File: config.mk
export PLATFORM = ihp-sg13g2
export DESIGN_NAME = dmem_access_unit
export DESIGN_NICKNAME = d
export VERILOG_FILES = /design/src/rtl/dmem_access_unit.sv
export SDC_FILE = /design/constraint.sdc
export NUM_CORES = 1
export LEC_CHECK = 0
export ABC_AREA = 1
export ABC_CLOCK_PERIOD_IN_PS = 1700
export BUFFER_PORTS_ARGS = -buffer_cell sg13g2_buf_2
export CORE_MARGIN = 30
export CORE_UTILIZATION = 25
export DETAILED_ROUTE_END_ITERATION = 8
export GPL_TIMING_DRIVEN = 1
export SYNTH_ARGS = -nofsm -noshare
export SYNTH_HDL_FRONTEND = slang
export SYNTH_SLANG_ARGS = --single-unit
File: constraint.sdc
create_clock -name clk -period 1.7 [get_ports clk]
set_input_delay 0.255 -clock clk [delete_from_list [all_inputs] [get_ports clk]]
set_output_delay 0.255 -clock clk [all_outputs]
set_load 0.005 [all_outputs]
File: src/rtl/dmem_access_unit.sv
// Data-memory access unit: turns one load/store from the memory stage into a word-aligned
// valid/ready bus request and stalls the pipeline until it completes. Optional: MISALIGN_TRAP_EN.
module dmem_access_unit #(
  parameter int TIMEOUT_CYCLES = 16,
  parameter int ADDR_W         = 32
) (
  input  logic              clk,
  input  logic              rst_n,
  input  logic              memread,
  input  logic              memwrite,
  input  logic [2:0]        funct3,
  input  logic [ADDR_W-1:0] addr,
  input  logic [31:0]       wdata,
  output logic              stall,
  output logic [31:0]       rdata,
  output logic              rdata_valid,
  output logic              acc_err,
  output logic              bus_req,
  output logic              bus_we,
  output logic [ADDR_W-1:0] bus_addr,
  output logic [3:0]        bus_be,
  output logic [31:0]       bus_wdata,
  input  logic              bus_ready,
  input  logic [31:0]       bus_rdata
);

  typedef enum logic [1:0] {IDLE, REQ, DONE} state_e;

  localparam int                CNT_W  = $clog2(TIMEOUT_CYCLES + 2);
  localparam logic [CNT_W-1:0]  TO_LIM = CNT_W'(TIMEOUT_CYCLES);

  state_e              state_q, state_d;
  logic                is_load_q, is_load_d;
  logic [2:0]          f3_q, f3_d;
  logic [1:0]          off_q, off_d;
  logic [CNT_W-1:0]    cnt_q, cnt_d;
  logic [31:0]         rdata_q, rdata_d;
  logic                rv_q, rv_d;
  logic                err_q, err_d;
  logic                req_q, req_d;
  logic                we_q, we_d;
  logic [ADDR_W-1:0]   addr_q, addr_d;
  logic [3:0]          be_q, be_d;
  logic [31:0]         wdata_q, wdata_d;

  logic                start, f3_ok, misalign;
  logic [3:0]          be_new;
  logic [31:0]         wdata_new, load_ext;
  logic [7:0]          lane_b;
  logic [15:0]         lane_h;

  assign start = memread | memwrite;

  // Decode of the incoming request: legality, byte enables and lane-replicated store data.
  always_comb begin
    unique case (funct3)
      3'b000, 3'b001, 3'b010: f3_ok = 1'b1;
      3'b100, 3'b101:         f3_ok = ~memwrite;
      default:                f3_ok = 1'b0;
    endcase
`ifdef MISALIGN_TRAP_EN
    misalign = ((funct3[1:0] == 2'b01) && addr[0]) ||
               ((funct3[1:0] == 2'b10) && (addr[1:0] != 2'b00));
`else
    misalign = 1'b0;
`endif
    unique case (funct3[1:0])
      2'b00:   begin be_new = 4'b0001 << addr[1:0];             wdata_new = {4{wdata[7:0]}};  end
      2'b01:   begin be_new = addr[1] ? 4'b1100 : 4'b0011;      wdata_new = {2{wdata[15:0]}}; end
      default: begin be_new = 4'b1111;                          wdata_new = wdata;            end
    endcase
  end

  // Load extraction uses the offset captured at accept time; halves follow addr[1] only.
  always_comb begin
    lane_b = bus_rdata[{off_q, 3'b000} +: 8];
    lane_h = off_q[1] ? bus_rdata[31:16] : bus_rdata[15:0];
    unique case (f3_q)
      3'b000:  load_ext = {{24{lane_b[7]}}, lane_b};
      3'b100:  load_ext = {24'h0, lane_b};
      3'b001:  load_ext = {{16{lane_h[15]}}, lane_h};
      3'b101:  load_ext = {16'h0, lane_h};
      default: load_ext = bus_rdata;
    endcase
  end

  // NOTE: every signal written here gets a default first, so no path can infer a latch.
  always_comb begin
    state_d   = state_q;
    is_load_d = is_load_q;
    f3_d      = f3_q;
    off_d     = off_q;
    cnt_d     = cnt_q;
    rdata_d   = rdata_q;
    rv_d      = 1'b0;
    err_d     = 1'b0;
    req_d     = 1'b0;
    we_d      = we_q;
    addr_d    = addr_q;
    be_d      = be_q;
    wdata_d   = wdata_q;
    stall     = 1'b0;

    unique case (state_q)
      IDLE, DONE: begin
        if (start) begin
          stall     = 1'b1;
          is_load_d = ~memwrite;
          f3_d      = funct3;
          off_d     = addr[1:0];
          cnt_d     = '0;
          if (f3_ok && !misalign) begin
            state_d = REQ;
            req_d   = 1'b1;
            we_d    = memwrite;
            addr_d  = {addr[ADDR_W-1:2], 2'b00};
            be_d    = be_new;
            wdata_d = wdata_new;
          end else begin
            // Rejected accesses never touch the bus; they complete with an error.
            state_d = DONE;
            err_d   = 1'b1;
            rv_d    = ~memwrite;
            rdata_d = '0;
          end
        end else begin
          state_d = IDLE;
        end
      end
      REQ: begin
        stall = 1'b1;
        req_d = 1'b1;
        if (bus_ready) begin
          state_d = DONE;
          req_d   = 1'b0;
          rv_d    = is_load_q;
          if (is_load_q) rdata_d = load_ext;
        end else if ((TIMEOUT_CYCLES != 0) && (cnt_q == TO_LIM - CNT_W'(1))) begin
          state_d = DONE;
          req_d   = 1'b0;
          err_d   = 1'b1;
          rv_d    = is_load_q;
          rdata_d = '0;
        end else begin
          cnt_d = cnt_q + CNT_W'(1);
        end
      end
      default: state_d = IDLE;
    endcase
  end

  // NOTE: sequential state uses non-blocking assignments so all registers update together.
  always_ff @(posedge clk) begin
    if (!rst_n) begin
      state_q   <= IDLE;
      is_load_q <= 1'b0;
      f3_q      <= 3'b000;
      off_q     <= 2'b00;
      cnt_q     <= '0;
      rdata_q   <= '0;
      rv_q      <= 1'b0;
      err_q     <= 1'b0;
      req_q     <= 1'b0;
      we_q      <= 1'b0;
      addr_q    <= '0;
      be_q      <= 4'b0000;
      wdata_q   <= '0;
    end else begin
      state_q   <= state_d;
      is_load_q <= is_load_d;
      f3_q      <= f3_d;
      off_q     <= off_d;
      cnt_q     <= cnt_d;
      rdata_q   <= rdata_d;
      rv_q      <= rv_d;
      err_q     <= err_d;
      req_q     <= req_d;
      we_q      <= we_d;
      addr_q    <= addr_d;
      be_q      <= be_d;
      wdata_q   <= wdata_d;
    end
  end

  assign rdata       = rdata_q;
  assign rdata_valid = rv_q;
  assign acc_err     = err_q;
  assign bus_req     = req_q;
  assign bus_we      = we_q;
  assign bus_addr    = addr_q;
  assign bus_be      = be_q;
  assign bus_wdata   = wdata_q;

endmodule

==> results.toml, run 1 <==
[sta]
fin_setup_tns_ps = 0
final-max-slew-violation-count = 0
rsz0062_at_grt = "false"
hold_viol_final = 0
setup_viol = 0
period_share_pct = 81.0
period_minus_slack_ps = 1380
fin_skew_ps = 7.88
fmax_mhz = 727
tightest_slew_ps = 342
setup_ws_ps = 324
drv_fanout = 1
slew_headroom_pct = 86.4

[clocking]
cts_tree = "built"
cts.htree.levels = 5
cts_buffer_depth = 3
path_clk_slew_ps = 20
insertion_delay_ps = 370
clockRootBuffer = "buf_8"
postCtsSetupBuffers = 0
cts_sinks = 115
cts_hold_buf = 0
ctsResizeCount = 0
numCtsBuffers = 49

[placement]
hpwl_microns = 26200
pre_cts_ws_ps = 264
gp_congestion = 0.585
port_buffers = 206

[grt]
overflow = 0
first_global_vias = 5873
grt_usage_pct = 5.72
grt_pass1_wl_microns = 44900
grt_max_degree = 17
antenna_found_initial = 0

[finish]
layout-drive-gt1-share_pct = 27.7
antenna-diode-count = 0
area_growth_syn_to_layout_pct = 40.3
nNetsFinal = 1194

[floorplanning]
ios = 209
nWellTaps = 0
std_cell_rows = 54
die_area_sq_um = 71100
start_util_pct = 25.4
fp.dieH_microns = 267
core_sq_um = 42100
fp.dieW_microns = 267

[synth]
synth-seq-cells = 115
synth_top_area_share_pct = 52.7
avgSynthCellArea_sq_um = 15.3
synth_top_area_cell = "dfrbpq_1"
yosysWarnings = 1
synthCells = 697
synth_seq_area_share_pct = 52.7
synth_area_sq_um = 10700
ys_types = 29
synth_area_leaders = "dfrbpq_1 53%, a21oi_1 12%, nand2_1 8.0%"

[drt]
drt_pass1_iterations = 4
drtAntennaViolNets = 0
drtIter0Drc = 178
drt_wl_total_microns = 31300
num_vias = 5692
routed_via_density = 5.17
post_drt_wl_per_cell_microns = 28.4
route.detailed.drc = 0

[setup_path]
worstSetupStartpointType = "register"
reg2reg_depth = 8
cp.required_ps = 1930
crit_arrival_ps = 1610
criticalPathCategory = "reg2reg"
critical_path_peak_fanout = 8
critPathCaptureType = "register"

[pwr]
p_per_area_nw_per_um2 = 581
leakagePower_uw = 1.78
ir_worst_vdd_uv = 13100

[run]
maxCapViolations = 0

[status]
status = "complete, but fails checks"
violations = "max-fanout violations"

[hold_path]
worstHoldPathType = "in2reg"
holdPathStages = 3
final timing paths:
path,startpoint,slack (ps),endpoint
hold / removal,addr[5],90,bus_addr[5]$_SDFFE_PN0P_
setup / recovery,state_q[0]$_SDFFE_PN0P_,320,rdata[9]$_SDFFE_PN0P_
hold reg to reg,cnt_q[2]$_SDFFE_PN0P_,280,cnt_q[2]$_SDFFE_PN0P_
setup reg to reg,state_q[0]$_SDFFE_PN0P_,320,rdata[9]$_SDFFE_PN0P_
cell type report:
class	count	area, sq um
clock inverters	13	70.8
inverters	64	357
flip-flops and latches	115	5630
clock buffers	49	1500
fillers	2774	27100
repair buffers	281	2440
multi-input cells	462	4140
tie cells	117	849
flip-flops by register name, summed over array words and instances (netlist names):
register	flops
rdata	32
acc_err	1
is_load_q	1
off_q	2
rdata_valid	1
bus_be	4
state_q	2
bus_addr	30
cnt_q	5
bus_req	1
f3_q	3
bus_we	1
bus_wdata	32
through the flow:
stage / util, % / total power, uW / hold slack [ps] / cells / area (sq um)
finish: 35.6 / 8710 / 88.1 / 1101 / 15000
global route: 35.6 / 9010 / 54.9 / 1101 / 15000
CTS: 35.6 / 8760 / 66.1 / 1101 / 15000
detailed placement: 31.8 / 4800 / 275 / 1039 / 13400
global placement: 31.8 / 4790 / 274 / 1039 / 13400
floorplan: - / 4430 / 262 / 812 / 11500
layer usage:
| metal | routed length (microns) | track usage (%) | share of wire [%] |
|---|---|---|---|
| Metal3 | 14100 | 9.32 | 45 |
| Metal4 | 530 | 0 | 1.7 |
| Metal5 | 0 | 0 | 0 |
| Metal2 | 16600 | 14.0 | 53 |
report_power, final:
part	switching (uW)	internal [uW]	total [uW]
Clock	1130	2810	3940
Combinational	496	327	822
Sequential	60.8	3890	3950
cells in the final DEF (no fill, tap or decap), types with 34 or more instances in the layout:
cell type / count
buf_8: 34
nand3_1: 35
nand2_1: 118
dfrbpq_1: 115
tiehi: 115
buf_1: 67
a21oi_1: 138
buf_2: 213
o21ai_1: 72
inv_1: 74
cells in the mapped netlist:
cell      number
tielo          1
and2_1         1
a21oi_1      138
nand4_1        1
buf_1         21
nand2b_2       1
tiehi          1
buf_2         23
a21o_1         1
nand2b_1       3
nor2_2         2
inv_1         61
a22oi_1       10
o21ai_1       72
inv_4          1
a21oi_2        1
nor2b_1       11
dfrbpq_1     115
mux2_1         9
inv_2          2
nor2b_2        1
nand2_1      118
nor3_2         2
buf_8          4
nor2_1        23
nand3_1       35
buf_4          6
and3_1         1
nand2_2       32
kinds of logic (layout without fill, tap and decap cells):
logic type / after synthesis / after routing / synth area share [%]
buf+inv: 118 / 407 / 8.42
compound gates: 222 / 222 / 19.1
simple gates: 231 / 231 / 18.1
mux: 9 / 9 / 1.53
other cells: 2 / 117 / 0.136
flops: 115 / 115 / 52.7
worst max-delay path, stage by stage (launching register included):
cell and delay, ps:
dfrbpq_1 230, inv_1 60, nor2_2 110, inv_2 90
nor3_2 180, buf_1 190, buf_1 180, nand2_1 120
a21oi_1 90
(Power assumes the default switching activity.)
==> inputs of run 2 (changes only) <==
Settings changed: ABC_CLOCK_PERIOD_IN_PS 1700 to 1400.
Clock period 1.7 ns to 1.4 ns, I/O delays scaled along.
==> results.toml, run 2 (same netlist as run 1, synthesis figures left out) <==
[grt]
grt_usage_pct = 5.77
grt-busiest-layer = "Metal2"
antenna_found_initial = 0
first_global_vias = 5866
grt_max_degree = 17
use_metal2_pct = 14.1
overflow = 0
grtUsagemetal4_pct = 0
grt_pass1_wl_microns = 45400
grt_use_metal3_pct = 9.43

[setup_path]
critPathCaptureType = "output pin"
cp.required_ps = 1190
crit_arrival_ps = 1050
critical_path_peak_fanout = 7
criticalPathCategory = "reg2out"
worstSetupStartpointType = "register"

[floorplanning]
die_area_sq_um = 71100
nWellTaps = 0
start_util_pct = 25.4
fp.dieW_microns = 267
fp.dieH_microns = 267
core_sq_um = 42100
ios = 209
std_cell_rows = 54

[sta]
setup_viol = 0
setup_ws_ps = 143
hold_viol_final = 0
fmax_mhz = 796
fin_skew_ps = 10.2
drv_fanout = 1
rsz0062_at_grt = "false"
tightest_slew_ps = 316
whs_ps = 42.6
period_share_pct = 89.8
slew_headroom_pct = 87.4
final-max-slew-violation-count = 0
period_minus_slack_ps = 1260
fin_setup_tns_ps = 0

[clocking]
cts.htree.levels = 5
cts_sinks = 115
cts_tree = "built"
path_clk_slew_ps = 20
cts_buffer_depth = 3
numCtsBuffers = 49
clockRootBuffer = "buf_8"
insertion_delay_ps = 370

[drt]
drt_wl_total_microns = 31600
route.detailed.drc = 0
drtIter0Drc = 251
routed_via_density = 5.20
num_vias = 5785
drt_pass1_iterations = 4
post_drt_wl_per_cell_microns = 28.4
drtAntennaViolNets = 0

[finish]
fillers = 2753
antenna-diode-count = 0
area_growth_syn_to_layout_pct = 41.4
nNetsFinal = 1205
final_cell_mix = "214 x buf_2, 138 x a21oi_1, 118 x nand2_1, 115 x dfrbpq_1, 115 x tiehi"
ff_latch_area_sq_um = 5630
layout-drive-gt1-share_pct = 27.9
multiInputGateArea_sq_um = 4140
final_common_cell = "buf_2"

[pwr]
ir_worst_vdd_uv = 8220
p_per_area_nw_per_um2 = 702
leakagePower_uw = 1.77
p_total_uw = 10600

[placement]
gp_congestion = 0.582
port_buffers = 206
pre_cts_ws_ps = 75.7
hpwl_microns = 26200

[status]
violations = "max-fanout violations"
status = "complete, but fails checks"

[run]
maxCapViolations = 0

[hold_path]
worstHoldPathType = "in2reg"
==> run 2: what timing repair did <==
action                     4_1_cts  5_1_grt
setup buffers                    0        2
setup endpoints to repair        0        9
resized for setup                0        1
hold buffers                     0        0
==> run 2: through the flow <==
step / cells / area (sq um) / util, %
after floorplan: 812 / 11500 / -
after global placement: 1048 / 13500 / 32.1
after detailed placement: 1048 / 13500 / 32.1
after CTS: 1110 / 15100 / 35.8
after global routing: 1112 / 15100 / 35.8
final: 1112 / 15100 / 35.8
==> run 2: worst paths after layout <==
path | start | to | slack (ps) | cells after the start
setup / recovery | state_q[0]$_SDFFE_PN0P_ | stall | 140 | 4
hold / removal | addr[4] | bus_addr[4]$_SDFFE_PN0P_ | 40 | 3
setup reg to reg | off_q[0]$_SDFFE_PN0P_ | rdata[27]$_SDFFE_PN0P_ | 170 | 9
hold reg to reg | cnt_q[4]$_SDFFE_PN0P_ | cnt_q[4]$_SDFFE_PN0P_ | 280 | 2
==> run 2: per-layer routing <==
layer / routed length [microns] / vias up / share of wire, %
Metal1: - / 3096 / -
Metal2: 16900 / 2593 / 53
Metal3: 14300 / 96 / 45
Metal4: 417 / 0 / 1.3
Metal5: 0 / - / 0
==> run 2: area by class of cell <==
cell class | instances | share of cell area, %
timing repair buffer | 292 | 16.9
multi-input combinational | 462 | 27.4
tie | 117 | 5.62
inverter | 64 | 2.37
clock inverter | 13 | 0.469
sequential | 115 | 37.3
clock buffer | 49 | 9.96
==> run 2: report_power, final <==
part           internal (uW)  switching [uW]
clock                   3410            1370
combinational            411             604
sequential              4720            79.5
total                   8540            2050
==> run 2: critical path, cell delays in order (launching register included) <==
cell,delay (ps)
dfrbpq_1,220
a21oi_2,80
inv_1,150
nand2_1,130
buf_2,110
==> inputs of run 3 (changes only) <==
Settings changed: SETUP_SLACK_MARGIN set to 0.3.
==> results.toml, run 3 (same netlist as run 1, synthesis figures left out) <==
[pwr]
leakagePower_uw = 1.75
ir_worst_vdd_uv = 11000
p_total_uw = 10800
p_per_area_nw_per_um2 = 682

[sta]
fin_skew_ps = 9.48
final-max-slew-violation-count = 0
fmax_mhz = 866
period_share_pct = 82.5
tightest_slew_ps = 279
rsz0062_at_grt = "true"
fin_setup_tns_ps = 0
slew_headroom_pct = 88.9
hold_viol_final = 0
drv_fanout = 1
period_minus_slack_ps = 1150
setup_viol = 0

[setup_path]
crit_chain = "inv_2 -> nor2_2 -> buf_2 -> inv_4 -> nand2_2 -> buf_2"
worstSetupStartpointType = "register"
slowest_stage = "dfrbpq_2"
critical-path-max-stage-delay_ps = 200
critical_path_peak_fanout = 4
critPathCaptureType = "output pin"
crit_top_cell = "buf_2"
criticalPathCategory = "reg2out"
crit_arrival_ps = 940
cp.required_ps = 1190

[finish]
final_cells = 1142
fillers = 2701
layout-drive-gt1-share_pct = 32.2
final_util_pct = 37.5
ff_latch_area_sq_um = 5640
multiInputGateArea_sq_um = 4220
area_growth_syn_to_layout_pct = 48.0
antenna-diode-count = 0
final_cell_mix = "225 x buf_2, 125 x a21oi_1, 115 x tiehi, 113 x nand2_1, 110 x dfrbpq_1"
nNetsFinal = 1235
final_common_cell = "buf_2"

[drt]
drtIter0Drc = 297
post_drt_wl_per_cell_microns = 28.2
num_vias = 5879
routed_via_density = 5.15
drt_pass1_iterations = 4
route.detailed.drc = 0
drt_wl_total_microns = 32200
drtAntennaViolNets = 0

[grt]
antenna_found_initial = 0
grt_pass1_wl_microns = 45900
grt_use_metal3_pct = 9.45
use_metal2_pct = 14.4
grt_usage_pct = 5.83
grtUsagemetal4_pct = 0
grt-busiest-layer = "Metal2"
overflow = 0
first_global_vias = 5956
grt_max_degree = 17

[status]
violations = "max-fanout violations"
status = "complete, but fails checks"

[floorplanning]
start_util_pct = 25.4
ios = 209
fp.dieH_microns = 267
std_cell_rows = 54
die_area_sq_um = 71100
nWellTaps = 0
core_sq_um = 42100
fp.dieW_microns = 267

[clocking]
clockRootBuffer = "buf_8"
cts_hold_buf = 0
cts_tree = "built"
numCtsBuffers = 49
cts.htree.levels = 5
cts_buffer_depth = 3
cts_sinks = 115
path_clk_slew_ps = 20
insertion_delay_ps = 370

[placement]
hpwl_microns = 26200
port_buffers = 206
gp_congestion = 0.582
dp.cells = 1048

[hold_path]
worstHoldPathType = "in2reg"

[run]
maxCapViolations = 0
-- run 3: cell count changes in the layout (fill, tap and decap cells not counted), sizes merged --
cell / change
buf: +30
-- run 3: what timing repair did --
item                                   4_1_cts  5_1_grt
pin swaps                                    3       10
setup buffers                               19       13
resized for setup                           20       68
setup endpoints to repair                   59       86
endpoints found under the hold margin        0        0
-- run 3: layer usage --
layer   vias up  wire length [microns]
Metal1     3160                      -
Metal2     2628                  17300
Metal3       89                  14400
Metal4        2                    448
Metal5        -                     60
-- run 3: where the power goes --
group          switching (uW)  total [uW]  internal, uW
Combinational             644        1200           557
Sequential               81.2        4810          4730
Clock                    1370        4780          3410
Total                    2090       10800          8690
-- run 3: final cells by class --
| class | count | share of cell area, % |
|---|---|---|
| clock buffers | 49 | 9.51 |
| clock inverters | 13 | 0.447 |
| inverters | 64 | 2.40 |
| multi-input cells | 462 | 26.7 |
| flip-flops and latches | 115 | 35.7 |
| tie cells | 117 | 5.37 |
| repair buffers | 322 | 19.9 |
-- run 3: per-stage QoR --
step / hold slack [ps] / setup slack [ps] / area (sq um)
global route: 7.79 / 165 / 15800
CTS: 4.27 / 267 / 15300
detailed placement: 277 / 75.7 / 13500
floorplan: 262 / 360 / 11500
global placement: 272 / 82.8 / 13500
finish: 43.6 / 245 / 15800
-- run 3: final timing paths --
kind | from | to | slack, ps | cells after the start
setup / recovery | state_q[0]$_SDFFE_PN0P_ | stall | 250 | 6
hold / removal | addr[4] | bus_addr[4]$_SDFFE_PN0P_ | 40 | 3
setup reg to reg | state_q[0]$_SDFFE_PN0P_ | rdata[17]$_SDFFE_PN0P_ | 250 | 11
hold reg to reg | bus_addr[31]$_SDFFE_PN0P_ | bus_addr[31]$_SDFFE_PN0P_ | 280 | 2
-- run 3: worst max-delay path, delay by kind of cell, from the launching register on --
family	cells	cell delay [ps]
and+or+nand+nor	2	120
DFF	1	200
buffers and inverters	4	260
